<file path="src/rtl/seg7_pkg.sv">
// Shared constants and BCD-to-segment lookup for the 7-segment scan driver.
package seg7_pkg;

    localparam int       NUM_DIGITS = 3;
    localparam bit [6:0] SEG_OFF    = 7'h7F;
    localparam bit [6:0] SEG_DASH   = 7'b0111111;
    localparam bit [3:0] AN_OFF     = 4'hF;

    // Active-low {g,f,e,d,c,b,a}; non-decimal codes render as a dash.
    function automatic logic [6:0] bcd2seg(input logic [3:0] bcd);
        logic [6:0] pat;
        case (bcd)
            4'd0:    pat = 7'b1000000;
            4'd1:    pat = 7'b1111001;
            4'd2:    pat = 7'b0100100;
            4'd3:    pat = 7'b0110000;
            4'd4:    pat = 7'b0011001;
            4'd5:    pat = 7'b0010010;
            4'd6:    pat = 7'b0000010;
            4'd7:    pat = 7'b1111000;
            4'd8:    pat = 7'b0000000;
            4'd9:    pat = 7'b0010000;
            default: pat = SEG_DASH;
        endcase
        return pat;
    endfunction

endpackage

</file>
<file path="src/rtl/seg7_scan_decode.sv">
// Combinational BCD to active-low segment pattern lookup.
module seg7_decode
    import seg7_pkg::*;
(
    input  logic [3:0] i_bcd,
    output logic [6:0] o_seg
);

    assign o_seg = bcd2seg(i_bcd);

endmodule

</file>
<file path="src/rtl/seg7_scan.sv">
// Time-multiplexed common-anode 3-digit scan driver with per-frame input capture.
// Optional leading-zero blanking when SEG7_LZB_EN is defined.
module seg7_scan
    import seg7_pkg::*;
#(
    parameter int CLK_DIV = 50000,
    parameter int CNT_W   = 16
) (
    input  logic       clk,
    input  logic       rst,
    input  logic [3:0] dec0,
    input  logic [3:0] dec1,
    input  logic [3:0] dec2,
    input  logic       blank,
    output logic [3:0] an,
    output logic [6:0] seg,
    output logic       dp
);

    logic [CNT_W-1:0] r_pcnt;
    logic [1:0]       r_idx;
    logic [3:0]       r_shadow [NUM_DIGITS];
    logic [3:0]       r_an_p1;
    logic [6:0]       r_seg_p1;

    logic             w_tick;
    logic [3:0]       w_cur_bcd;
    logic [6:0]       w_seg;
    logic             w_lzb_dark;
    logic             w_dark;

    assign w_tick = (r_pcnt == CNT_W'(CLK_DIV - 1));

    always_comb begin
        w_cur_bcd = r_shadow[0];
        case (r_idx)
            2'd1:    w_cur_bcd = r_shadow[1];
            2'd2:    w_cur_bcd = r_shadow[2];
            default: w_cur_bcd = r_shadow[0];
        endcase
    end

    seg7_decode u_decode (
        .i_bcd (w_cur_bcd),
        .o_seg (w_seg)
    );

`ifdef SEG7_LZB_EN
    assign w_lzb_dark = ((r_idx == 2'd2) && (r_shadow[2] == 4'd0)) ||
                        ((r_idx == 2'd1) && (r_shadow[2] == 4'd0) && (r_shadow[1] == 4'd0));
`else
    assign w_lzb_dark = 1'b0;
`endif

    // idx==3 never drives anode 3; treat that slot as dark until the next tick recovers.
    assign w_dark = blank || w_lzb_dark || (r_idx == 2'd3);

    always_ff @(posedge clk) begin
        if (rst) begin
            r_pcnt   <= '0;
            r_idx    <= 2'd0;
            for (int i = 0; i < NUM_DIGITS; i++) r_shadow[i] <= 4'd0;
            r_an_p1  <= AN_OFF;
            r_seg_p1 <= SEG_OFF;
        end else begin
            r_pcnt <= w_tick ? '0 : r_pcnt + 1'b1;
            if (w_tick) begin
                r_idx <= (r_idx >= 2'd2) ? 2'd0 : r_idx + 2'd1;
                // Frame wrap: capture all digits together so the display never tears.
                if (r_idx == 2'd2) begin
                    r_shadow[0] <= dec0;
                    r_shadow[1] <= dec1;
                    r_shadow[2] <= dec2;
                end
            end
            // Output stage: one cycle behind idx/shadow.
            r_an_p1  <= w_dark ? AN_OFF  : ~(4'b0001 << r_idx);
            r_seg_p1 <= w_dark ? SEG_OFF : w_seg;
        end
    end

    assign an  = r_an_p1;
    assign seg = r_seg_p1;
    assign dp  = 1'b1;

endmodule

</file>
<file path="config.mk">
export PLATFORM = ihp-sg13g2
export DESIGN_NAME = seg7_scan
export DESIGN_NICKNAME = d
export VERILOG_FILES = /design/src/rtl/seg7_pkg.sv /design/src/rtl/seg7_scan_decode.sv /design/src/rtl/seg7_scan.sv
export SDC_FILE = /design/constraint.sdc
export NUM_CORES = 1
export LEC_CHECK = 0
export ABC_AREA = 1
export BUFFER_PORTS_ARGS = -buffer_cell sg13g2_buf_2
export CAP_MARGIN = 0
export CORE_ASPECT_RATIO = 1.25
export CORE_MARGIN = 22
export CORE_UTILIZATION = 51
export CTS_CLUSTER_SIZE = 7
export DETAILED_ROUTE_END_ITERATION = 8
export GPL_ROUTABILITY_DRIVEN = 1
export PLACE_DENSITY_LB_ADDON = 0.12
export SKIP_LAST_GASP = 1
export SLEW_MARGIN = 10
export SYNTH_ARGS = -nofsm -noshare
export SYNTH_HDL_FRONTEND = slang
export SYNTH_HIERARCHICAL = 1
export SYNTH_SLANG_ARGS = --single-unit
</file>
<file path="constraint.sdc">
create_clock -name clk -period 1.3 [get_ports clk]
set_input_delay 0.065 -clock clk [delete_from_list [all_inputs] [get_ports clk]]
set_output_delay 0.065 -clock clk [all_outputs]
set_load 0.1 [all_outputs]
</file>
==> results of run 1 <==
## state kept, by name, summed over array words and instances, names as in the netlist
register and flops:
r_pcnt 16, r_shadow 12, seg 7, an 4
r_idx 2
## worst max-delay path, delay by kind of cell (launching register included)
family	cells	cell delay, ns
flops	1	0.22
simple gates	8	0.95
buf+inv	1	0.03
## power by group through the flow
stage / logic, µW / clock network (µW) / registers (µW)
4_1_cts: 115 / 574 / 1700
5_1_grt: 132 / 624 / 1700
3_5_place_dp: 111 / 0 / 1720
3_3_place_gp: 111 / 0 / 1720
6_report: 121 / 558 / 1700
2_1_floorplan: 36.7 / 0 / 1760
## area by class of cell
class / instances / area (µm²)
clock buffers: 9 / 131
clock inverters: 7 / 38.1
fillers: 337 / 1870
inverters: 32 / 196
multi-input cells: 131 / 1200
flip-flops and latches: 41 / 2010
tie cells: 43 / 312
repair buffers: 59 / 539
## worst max path at each step
stage,start,end,slack [ns]
after floorplan,r_pcnt[0],r_pcnt[15],-0.01
after global placement,r_pcnt[0],r_pcnt[15],0.02
after detailed placement,r_pcnt[0],r_pcnt[15],-0.02
after CTS,r_pcnt[0],r_pcnt[15],-0.03
after global routing,r_pcnt[2],r_pcnt[15],-0.17
final,r_pcnt[2],r_pcnt[15],-0.02
## logic make-up (layout without fill, tap and decap cells)
kind of cell,after synthesis,after routing,synth area share [%]
buf+inv,36,107,6.62
other cells,1,43,0.213
flops,41,41,59.1
simple gates,102,102,26.1
compound gates,29,29,7.95
## metrics by stage
step / utilization [%] / TNS (ns)
2_1_floorplan: - / -0.0143
3_3_place_gp: 63.9 / 0
3_5_place_dp: 63.9 / -0.0204
4_1_cts: 67.2 / -0.0345
5_1_grt: 70.3 / -0.604
6_report: 70.3 / -0.0189
## repair_timing
action	CTS	global route
setup buffers	1	16
hold buffers	2	1
pin swaps	0	9
setup endpoints to repair	2	32
resized for setup	0	16
endpoints found under the hold margin	2	1
## cell usage after synthesis
cell type	count	area share [%]
nand2b_1	9	2.4
nand3_1	4	1.1
nor3_2	3	1.4
nor2_2	2	0.64
inv_4	1	0.32
or2_1	1	0.27
inv_8	1	0.53
a21oi_1	3	0.80
nand2_2	6	1.9
tiehi	1	0.21
and3_1	1	0.37
nand4_1	3	0.96
o21ai_1	22	5.9
nor3_1	13	3.5
a22oi_1	4	1.3
and2_1	1	0.27
nor2b_2	1	0.37
inv_1	28	4.5
nand3b_1	1	0.37
nand2_1	28	6.0
nor2_1	25	5.3
buf_1	4	0.85
nand2b_2	1	0.43
dfrbpq_1	41	59
nor2b_1	2	0.53
inv_2	2	0.43
nor4_1	1	0.32
## per-layer routing
layer   GRT usage [%]  vias up  wire length, µm
Metal5              0        -                0
Metal4              0        0               23
Metal3           7.13        6             2160
Metal2           13.1      616             2970
Metal1              -      877                -
## cells in the final DEF (no fill, tap or decap), types with 4 or more instances in the layout
| cell type | instances |
|---|---|
| tiehi | 43 |
| dfrbpq_1 | 38 |
| inv_1 | 35 |
| buf_2 | 29 |
| nand2_1 | 27 |
| buf_1 | 24 |
| o21ai_1 | 22 |
| nor2_1 | 20 |
| nor3_1 | 11 |
| buf_4 | 11 |
| nand2b_1 | 9 |
| nor2_2 | 7 |
| nand2_2 | 7 |
| nor3_2 | 5 |
| a22oi_1 | 4 |
| nand3_1 | 4 |
==> flow_summary_export.csv, run 1 <==
group,metric,value,unit
outcome,status,"complete, but fails checks",
outcome,violations,"negative setup slack",
floorplan,die_width,117,µm
placed_design,placed_cell_area,4030,µm²
setup_path,r2r_start,"r_pcnt[2]",
pwr,powerDensity,537,nW/µm²
cts,cts_tree,"done",
final_layout,fin_area,4430,µm²
yosys,syn-cell-area,3400,µm²
final_layout,diodes,0,
pwr,power,2380,µW
cts,h-tree-depth,3,
final_layout,layout-drive-gt1-share,21.7,%
sta,hold_viol,0,
detailed_routing,drc,0,
min_path,holdCritPathClass,"in -> reg",
setup_path,end_kind,"register",
cts,cts_buffer_depth,2,
floorplan,core_area,6300,µm²
pwr,ir_drop,0.00472,V
global_routing,grt_pass1_wl,8470,µm
global_routing,grt_start_max_net_pins,9,
pwr,internal-power,1990,µW
setup_path,r2r_end,"r_pcnt[15]",
detailed_routing,wl,5150,µm
min_path,min_to,"r_shadow[0][2]",
yosys,ys_ff_latch,41,
floorplan,tap_cells,0,
yosys,synth_cell_type_count,27,
cts,clk_latency,0.22,ns
detailed_routing,ant_nets,0,
floorplan,die_h,135,µm
setup_path,critPathMaxFanout,4,
run,cap_violations,0,
setup_path,cp_common_cell,"nor3_2",
sta,drv_fanout,0,
yosys,ys_warn_count,5,
floorplan,io_pins,27,
sta,fmax,759,MHz
yosys,syn_inst,209,
setup_path,path_cells,"inv_8 -> nor3_2 -> nand4_1 -> nor3_2 -> nand4_1 -> nor3_2 -> nand2_2 -> nand2b_2 -> nor2b_2",
final_layout,area_growth,30.3,%
sta,worst_pin_slew,0.220,ns
setup_path,reg2regPathDepth,9,
detailed_routing,dr_total_vias,1499,
cts,root_buffer,"buf_4",
placed_design,hpwl,3830,µm
sta,fin_skew,0.00458,ns
setup_path,cp_slowest_cell,"dfrbpq_2",
setup_path,critical_path_class,"reg -> reg",
placed_design,dp.cells,288,
sta,layout_min_cycle_time,1.32,ns
yosys,postSynthAreaPerCell,16.3,µm²
placed_design,gp_congestion,0.510,
min_path,min_from,"dec0[2]",
yosys,ys_seq_area_share,59.1,%
floorplan,dieArea,15800,µm²
placed_design,pre_cts_ws,-0.0204,ns
sta,rsz0062_at_grt,"true",
setup_path,r2r_slack,-0.02,ns
pwr,p_switching,381,µW
setup_path,cp.arrival,1.42,ns
global_routing,overflow,0,
cts,cts_buffers,9,
pwr,p_clk_share,23.5,%
detailed_routing,drt_first_pass_iters,4,
pwr,sequentialPowerShare,71.4,%
sta,slew_headroom,91.2,%
setup_path,slowest_delay,0.22,ns
pwr,leakagePower,0.134,µW
cts,path_clk_slew,0.04,ns
sta,hold_slack,0.00644,ns
sta,setup_violations,2,
cts,clkSinkCount,41,
detailed_routing,drt_iter0_markers,47,
pwr,combPwrFrac,5.1,%
pwr,switching_share,16.0,%
detailed_routing,viasPerCell,4.66,
global_routing,grt_pass1_vias,1561,
placed_design,portBuffers,25,
final_layout,stdcell_count,322,
sta,setup_slack,-0.0171,ns
global_routing,track_usage,4.84,%
sta,fin_crit_sh,101,%
floorplan,rows,23,
setup_path,worstSetupStartpointType,"register",
floorplan,start_util,54.0,%
final_layout,fin_nets,332,
detailed_routing,wl_per_cell,16.0,µm
sta,slew_viol_final,0,
global_routing,antenna_found_initial,0,
setup_path,crit_required,1.41,ns
min_path,hold_depth,3,
Power figures use the tool's default switching activity.
==> run 2, diff against run 1 <==
- ABC_AREA: 1 -> unset
- CORE_MARGIN: 22 -> 18
- CORE_UTILIZATION: 51 -> 52
- SKIP_LAST_GASP: 1 -> unset
==> run 2 against run 1 <==
Against the previous run: the flow now finishes without violations; critical path depth decreased by 3; first-iteration DRC count increased by 51%; register-to-register slack improved by 0.13 ns; power increased by 0.51%; synthesized cell count increased by 5.3%; die area decreased by 5.8%; cell count increased by 0.62%; flip-flop and latch count unchanged; worst hold slack improved by 0.025 ns.
==> flow_summary_export.csv, run 2 <==
group,metric,value,unit
outcome,status,"finished clean",
yosys,synth_top_area_share,52.2,%
yosys,postSynthAreaPerCell,17.5,µm²
min_path,holdCritPathClass,"in -> reg",
cts,path_clk_slew,0.04,ns
final_layout,layout_common_cells,"tiehi (43), dfrbpq_1 (40), buf_2 (29)",
setup_path,cp.arrival,1.30,ns
detailed_routing,wl_per_cell,16.5,µm
detailed_routing,viasPerCell,4.82,
global_routing,overflow,0,
detailed_routing,drt_first_pass_iters,4,
final_layout,regMostFlops,"r_pcnt",
sta,fmax,842,MHz
yosys,ys_warn_count,5,
setup_path,critPathMaxFanout,6,
floorplan,die_width,113,µm
cts,cts_tree,"done",
yosys,yosysMostFrequentCell,"dfrbpq_1",
global_routing,grt_pass1_vias,1619,
cts,root_buffer,"buf_4",
yosys,synth_comb_area_leader,"simple AND/OR/NAND/NOR gates",
detailed_routing,ant_nets,0,
yosys,ys.flop_type,"dfrbpq_1",
yosys,synth_xor_area_share,5.66,%
setup_path,path_cells,"nand4_1 -> or4_1 -> nor4_2 -> buf_8 -> buf_1 -> mux2_1",
yosys,synth.area.top_cells,"dfrbpq_1 (52%), mux2_1 (6.6%), nor2b_1 (5.9%), nor2_1 (4.7%), xnor2_1 (3.8%)",
cts,cts_buffer_depth,2,
final_layout,layout.area.seq,2010,µm²
sta,setup_tns,0,ns
detailed_routing,metal4WireLength,28,µm
yosys,syn-cell-area,3840,µm²
setup_path,cp_slowest_cell,"or4_1",
yosys,yosys.area_share.simple,23.7,%
setup_path,crit_family,"simple AND/OR/NAND/NOR gates",
setup_path,crit_required,1.41,ns
sta,setup_violations,0,
final_layout,area_growth,23.1,%
placed_design,pre_cts_ws,0.0783,ns
yosys,ys_seq_area_share,52.2,%
yosys,synth_compound_area_share,5.57,%
floorplan,io_pins,27,
detailed_routing,drc,0,
placed_design,hpwl,4090,µm
sta,slew_headroom,89.0,%
detailed_routing,dr_total_vias,1563,
placed_design,portBuffers,25,
global_routing,antenna_found_initial,0,
setup_path,worstSetupStartpointType,"register",
floorplan,core_area,7210,µm²
yosys,ys_ff_latch,41,
sta,drv_fanout,0,
cts,h-tree-depth,3,
floorplan,rows,25,
final_layout,final_util,65.6,%
yosys,synth_common_cells,"dfrbpq_1 (41), nor2_1 (25), nor2b_1 (25)",
final_layout,final_common_cell,"tiehi",
placed_design,gp_congestion,0.482,
floorplan,dieArea,14900,µm²
setup_path,path_buf_inv,2,
final_layout,largest_reg_flops,16,
final_layout,diodes,0,
sta,hold_viol,0,
detailed_routing,wl,5360,µm
setup_path,slowest_delay,0.20,ns
setup_path,end_kind,"register",
sta,layout_min_cycle_time,1.19,ns
pwr,powerDensity,505,nW/µm²
yosys,synth_cell_type_count,27,
cts,clk_latency,0.23,ns
global_routing,grt_start_max_net_pins,9,
global_routing,grt_pass1_wl,9010,µm
setup_path,critical_path_class,"reg -> reg",
sta,slew_viol_final,0,
detailed_routing,drt_iter0_markers,71,
final_layout,layout-drive-gt1-share,14.8,%
final_layout,multi_input_area,1650,µm²
yosys,synth.area.mux_share,7.65,%
floorplan,start_util,53.3,%
pwr,ir_drop,0.00294,V
detailed_routing,wl_metal3,2230,µm
cts,cts_buffers,9,
final_layout,fillers,386,
sta,fin_skew,0.00524,ns
yosys,synth_top_area_cell,"dfrbpq_1",
yosys,syn_inst,220,
global_routing,track_usage,5.62,%
detailed_routing,metal2_length,3100,µm
floorplan,tap_cells,0,
sta,worst_pin_slew,0.275,ns
final_layout,fin_nets,334,
sta,fin_crit_sh,91.4,%
detailed_routing,top_layer,"Metal4",
run,cap_violations,0,
pwr,leakagePower,0.174,µW
sta,setup_slack,0.112,ns
floorplan,die_h,132,µm
cts,clkSinkCount,41,
## run 2: cell count changes after synthesis, sizes merged, moves of 5 or more
cell,previous run,this run
a21oi,3,8
buf,4,13
inv,32,10
mux2,0,16
nand2,34,9
nor2b,3,25
nor3,16,4
o21ai,22,12
or2,1,10
xnor2,0,10
xor2,0,5
## run 2: cell families after synthesis
family | Yosys count
multiplexers | 16
flip-flops | 41
buffers and inverters | 23
AO/OA/AOI/OAI | 23
AND/OR/NAND/NOR | 101
XOR/XNOR | 15
other | 1
## run 2: area by class of cell
cell class                      instances  share of cell area, %
Multi-Input combinational cell        155                   34.8
Clock buffer                            9                   2.76
Clock inverter                          7                  0.805
Timing Repair Buffer                   59                   11.4
Sequential cell                        41                   42.5
Inverter                               10                   1.15
Tie cell                               43                   6.59
## run 2: power breakdown
part / internal [µW] / switching [µW]
Combinational: 40.7 / 95.7
Clock: 270 / 285
Sequential: 1690 / 3.81
## run 2: path summary, 6_finish.rpt
kind                            startpoint             end  slack, ns  cells after the start
worst max-delay path             r_pcnt[0]  r_shadow[0][3]       0.11                      6
worst min-delay path                 blank           an[2]       0.03                      3
worst min register to register    r_idx[1]           an[2]       0.34                      1
worst max register to register   r_pcnt[0]  r_shadow[0][3]       0.11                      6
## run 2: worst register-to-register path: stages, from the launching register on
cell and delay, ns:
dfrbpq_1 0.19, nand4_1 0.13, or4_1 0.20, nor4_2 0.16, buf_8 0.12, buf_1 0.10, mux2_1 0.17
## run 2: stage by stage
stage	hold WS, ns	total power (µW)	area (µm²)	cells
floorplan	0.183	1810	4150	262
global placement	0.229	1850	4490	303
detailed placement	0.231	1850	4490	303
CTS	0.0259	2410	4680	320
global route	0.0148	2480	4730	324
finish	0.0311	2390	4730	324
## run 2: per-layer routing
layer   track usage [%]  vias to the layer above
Metal1                -                      925
Metal2             14.9                      630
Metal3             8.27                        8
Metal4                0                        0
Metal5                0                        -
## run 2: repair_timing
action	CTS	global route
setup buffers	0	4
resized for setup	0	3
endpoints found under the setup margin	0	6
hold buffers	1	0
endpoints found under the hold margin	1	0
==> run 3, diff against run 2 <==
- ABC_AREA: unset -> 1
- CORE_UTILIZATION: 52 -> 51
==> run 3 against run 2 <==
Against the previous run: register-to-register slack worse by 0.06 ns; first-iteration DRC count down 21%; combinational power up 6%; sequential share of layout area up 1.4 points; sequential power about the same; non-clock buffer count up 5; clock power down 1%; setup slack worse by 0.063 ns; count of clock-buffer cells in the layout unchanged; worst hold slack worse by 0.015 ns; core utilization up 7.3 points; cell count up 0.93%; critical path type unchanged.
==> flow_summary_export.csv, run 3 (synthesis results as in run 1) <==
group,metric,value,unit
detailed_routing,viasPerCell,4.68,
pwr,switching_share,15.7,%
cts,clk_latency,0.22,ns
final_layout,layout.area.seq,2010,µm²
final_layout,layout_common_cells,"tiehi (43), dfrbpq_1 (38), inv_1 (35)",
sta,slew_headroom,91.3,%
detailed_routing,drt_iter0_markers,56,
sta,hold_viol,0,
final_layout,multi_input_area,1220,µm²
placed_design,hpwl,3710,µm
cts,clkSinkCount,41,
detailed_routing,metal4WireLength,133,µm
global_routing,overflow,0,
placed_design,dp.cells,284,
setup_path,cp_common_cell,"nor3_2",
final_layout,diodes,0,
final_layout,stdcell_count,327,
setup_path,r2r_end,"r_pcnt[15]",
floorplan,start_util,54.0,%
setup_path,worstSetupStartpointType,"register",
placed_design,portBuffers,25,
floorplan,die_width,109,µm
final_layout,largest_reg_flops,16,
detailed_routing,wl_per_cell,16.1,µm
setup_path,end_kind,"register",
setup_path,reg2regPathDepth,9,
final_layout,layout-drive-gt1-share,23.9,%
sta,layout_min_cycle_time,1.25,ns
pwr,combPwrFrac,6.0,%
floorplan,rows,23,
final_layout,fin_nets,337,
global_routing,grt_start_max_net_pins,9,
cts,cts_buffer_depth,2,
sta,drv_fanout,0,
pwr,p_switching,374,µW
detailed_routing,drt_first_pass_iters,4,
setup_path,critPathMaxFanout,4,
sta,slew_viol_final,0,
setup_path,worstSetupStartpoint,"r_pcnt[1]",
pwr,sequentialPowerShare,71.1,%
final_layout,regMostFlops,"r_pcnt",
sta,rsz0062_at_grt,"true",
cts,root_buffer,"buf_4",
sta,setup_violations,0,
global_routing,grt_pass1_vias,1502,
setup_path,path_cells,"nand2_2 -> nor3_2 -> nand4_1 -> nor3_2 -> nand4_1 -> nor3_2 -> nand2_2 -> nand2b_2 -> nor2b_2",
detailed_routing,top_layer,"Metal4",
floorplan,core_area,6300,µm²
setup_path,crit_end,"r_pcnt[15]",
sta,fin_skew,0.00392,ns
detailed_routing,ant_nets,0,
pwr,leakagePower,0.128,µW
setup_path,r2r_slack,0.05,ns
outcome,status,"finished clean",
sta,hold_slack,0.0157,ns
setup_path,slowest_delay,0.19,ns
detailed_routing,wl,5270,µm
setup_path,cp.arrival,1.36,ns
run,cap_violations,0,
global_routing,track_usage,5.39,%
cts,path_clk_slew,0.04,ns
placed_design,gp_congestion,0.475,
min_path,holdCritPathClass,"in -> reg",
pwr,ir_drop,0.00649,V
setup_path,r2r_start,"r_pcnt[1]",
final_layout,final_common_cell,"tiehi",
detailed_routing,wl_metal3,2030,µm
pwr,powerDensity,520,nW/µm²
pwr,p_clk_share,22.9,%
final_layout,fillers,322,
detailed_routing,dr_total_vias,1529,
setup_path,cp_slowest_cell,"dfrbpq_2",
detailed_routing,drc,0,
setup_path,crit_required,1.41,ns
detailed_routing,metal2_length,3100,µm
global_routing,antenna_found_initial,0,
sta,fin_crit_sh,96.2,%
pwr,power,2390,µW
floorplan,tap_cells,0,
cts,cts_buffers,9,
cts,h-tree-depth,3,
final_layout,final_util,72.9,%
sta,fmax,800,MHz
global_routing,grt_pass1_wl,8210,µm
final_layout,area_growth,35.2,%
floorplan,die_h,127,µm
setup_path,critical_path_class,"reg -> reg",
floorplan,dieArea,13900,µm²
sta,worst_pin_slew,0.219,ns
floorplan,io_pins,27,
cts,cts_tree,"done",
pwr,internal-power,2010,µW
-- run 3: cell types whose count changed in the layout (fill, tap and decap cells not counted), moves of 5 or more --
cell and change:
buf_1 -11, dlygate4sd3_1 +11, inv_1 +18, mux2_1 -14, nand2_1 +14, nand2_2 +11
nor2_2 +5, nor2b_1 -23, nor3_1 +8, o21ai_1 +10, or2_1 -9, xnor2_1 -10
xor2_1 -5
-- run 3: critical path: cells and delay by family (launching register included) --
kind | cells | cell delay (ns)
flip-flops | 1 | 0.19
AND/OR/NAND/NOR | 9 | 0.94
-- run 3: power by group through the flow --
stage | combinational [µW] | clock [µW] | sequential (µW)
final | 144 | 547 | 1700
after global routing | 155 | 619 | 1700
after CTS | 127 | 568 | 1700
after detailed placement | 113 | 0 | 1720
after global placement | 113 | 0 | 1720
after floorplan | 36.7 | 0 | 1760
-- run 3: per-layer routing --
layer | GRT usage, % | up-vias
Metal2 | 14.8 | 624
Metal3 | 7.81 | 19
Metal5 | 0 | -
Metal1 | - | 886
Metal4 | 0 | 0
-- run 3: worst min path at each step --
stage               startpoint         endpoint  slack [ns]  depth (start not counted)
floorplan                  rst        r_pcnt[3]        0.12                          1
global placement       dec1[0]   r_shadow[0][4]        0.23                          3
detailed placement     dec0[0]   r_shadow[0][0]        0.23                          3
CTS                    dec2[3]  r_shadow[0][11]      0.0002                          3
global route           dec1[0]   r_shadow[0][4]       0.004                          3
finish                 dec1[0]   r_shadow[0][4]        0.02                          3
-- run 3: area by class of cell --
type	count	share of cell area, %
Sequential cell	41	43.8
Timing Repair Buffer	64	15.0
Clock inverter	7	0.829
Multi-Input combinational cell	131	26.5
Inverter	32	4.26
Tie cell	43	6.79
Clock buffer	9	2.84
-- run 3: repair_timing --
action | 4_1_cts | 5_1_grt
hold endpoints to repair | 7 | 5
cloned | 0 | 0
gates resized for setup | 0 | 22
hold buffers | 7 | 5
setup buffers | 2 | 13
setup endpoints to repair | 5 | 31
pin swaps | 2 | 5
-- run 3: metrics by stage --
stage               instance area (µm²)  TNS (ns)  worst slack, ns
finish                             4600         0           0.0498
floorplan                          3710   -0.0143          -0.0143
global route                       4600    -0.527          -0.0839
CTS                                4310         0           0.0129
detailed placement                 4010   -0.0214          -0.0117
global placement                   4010         0           0.0433
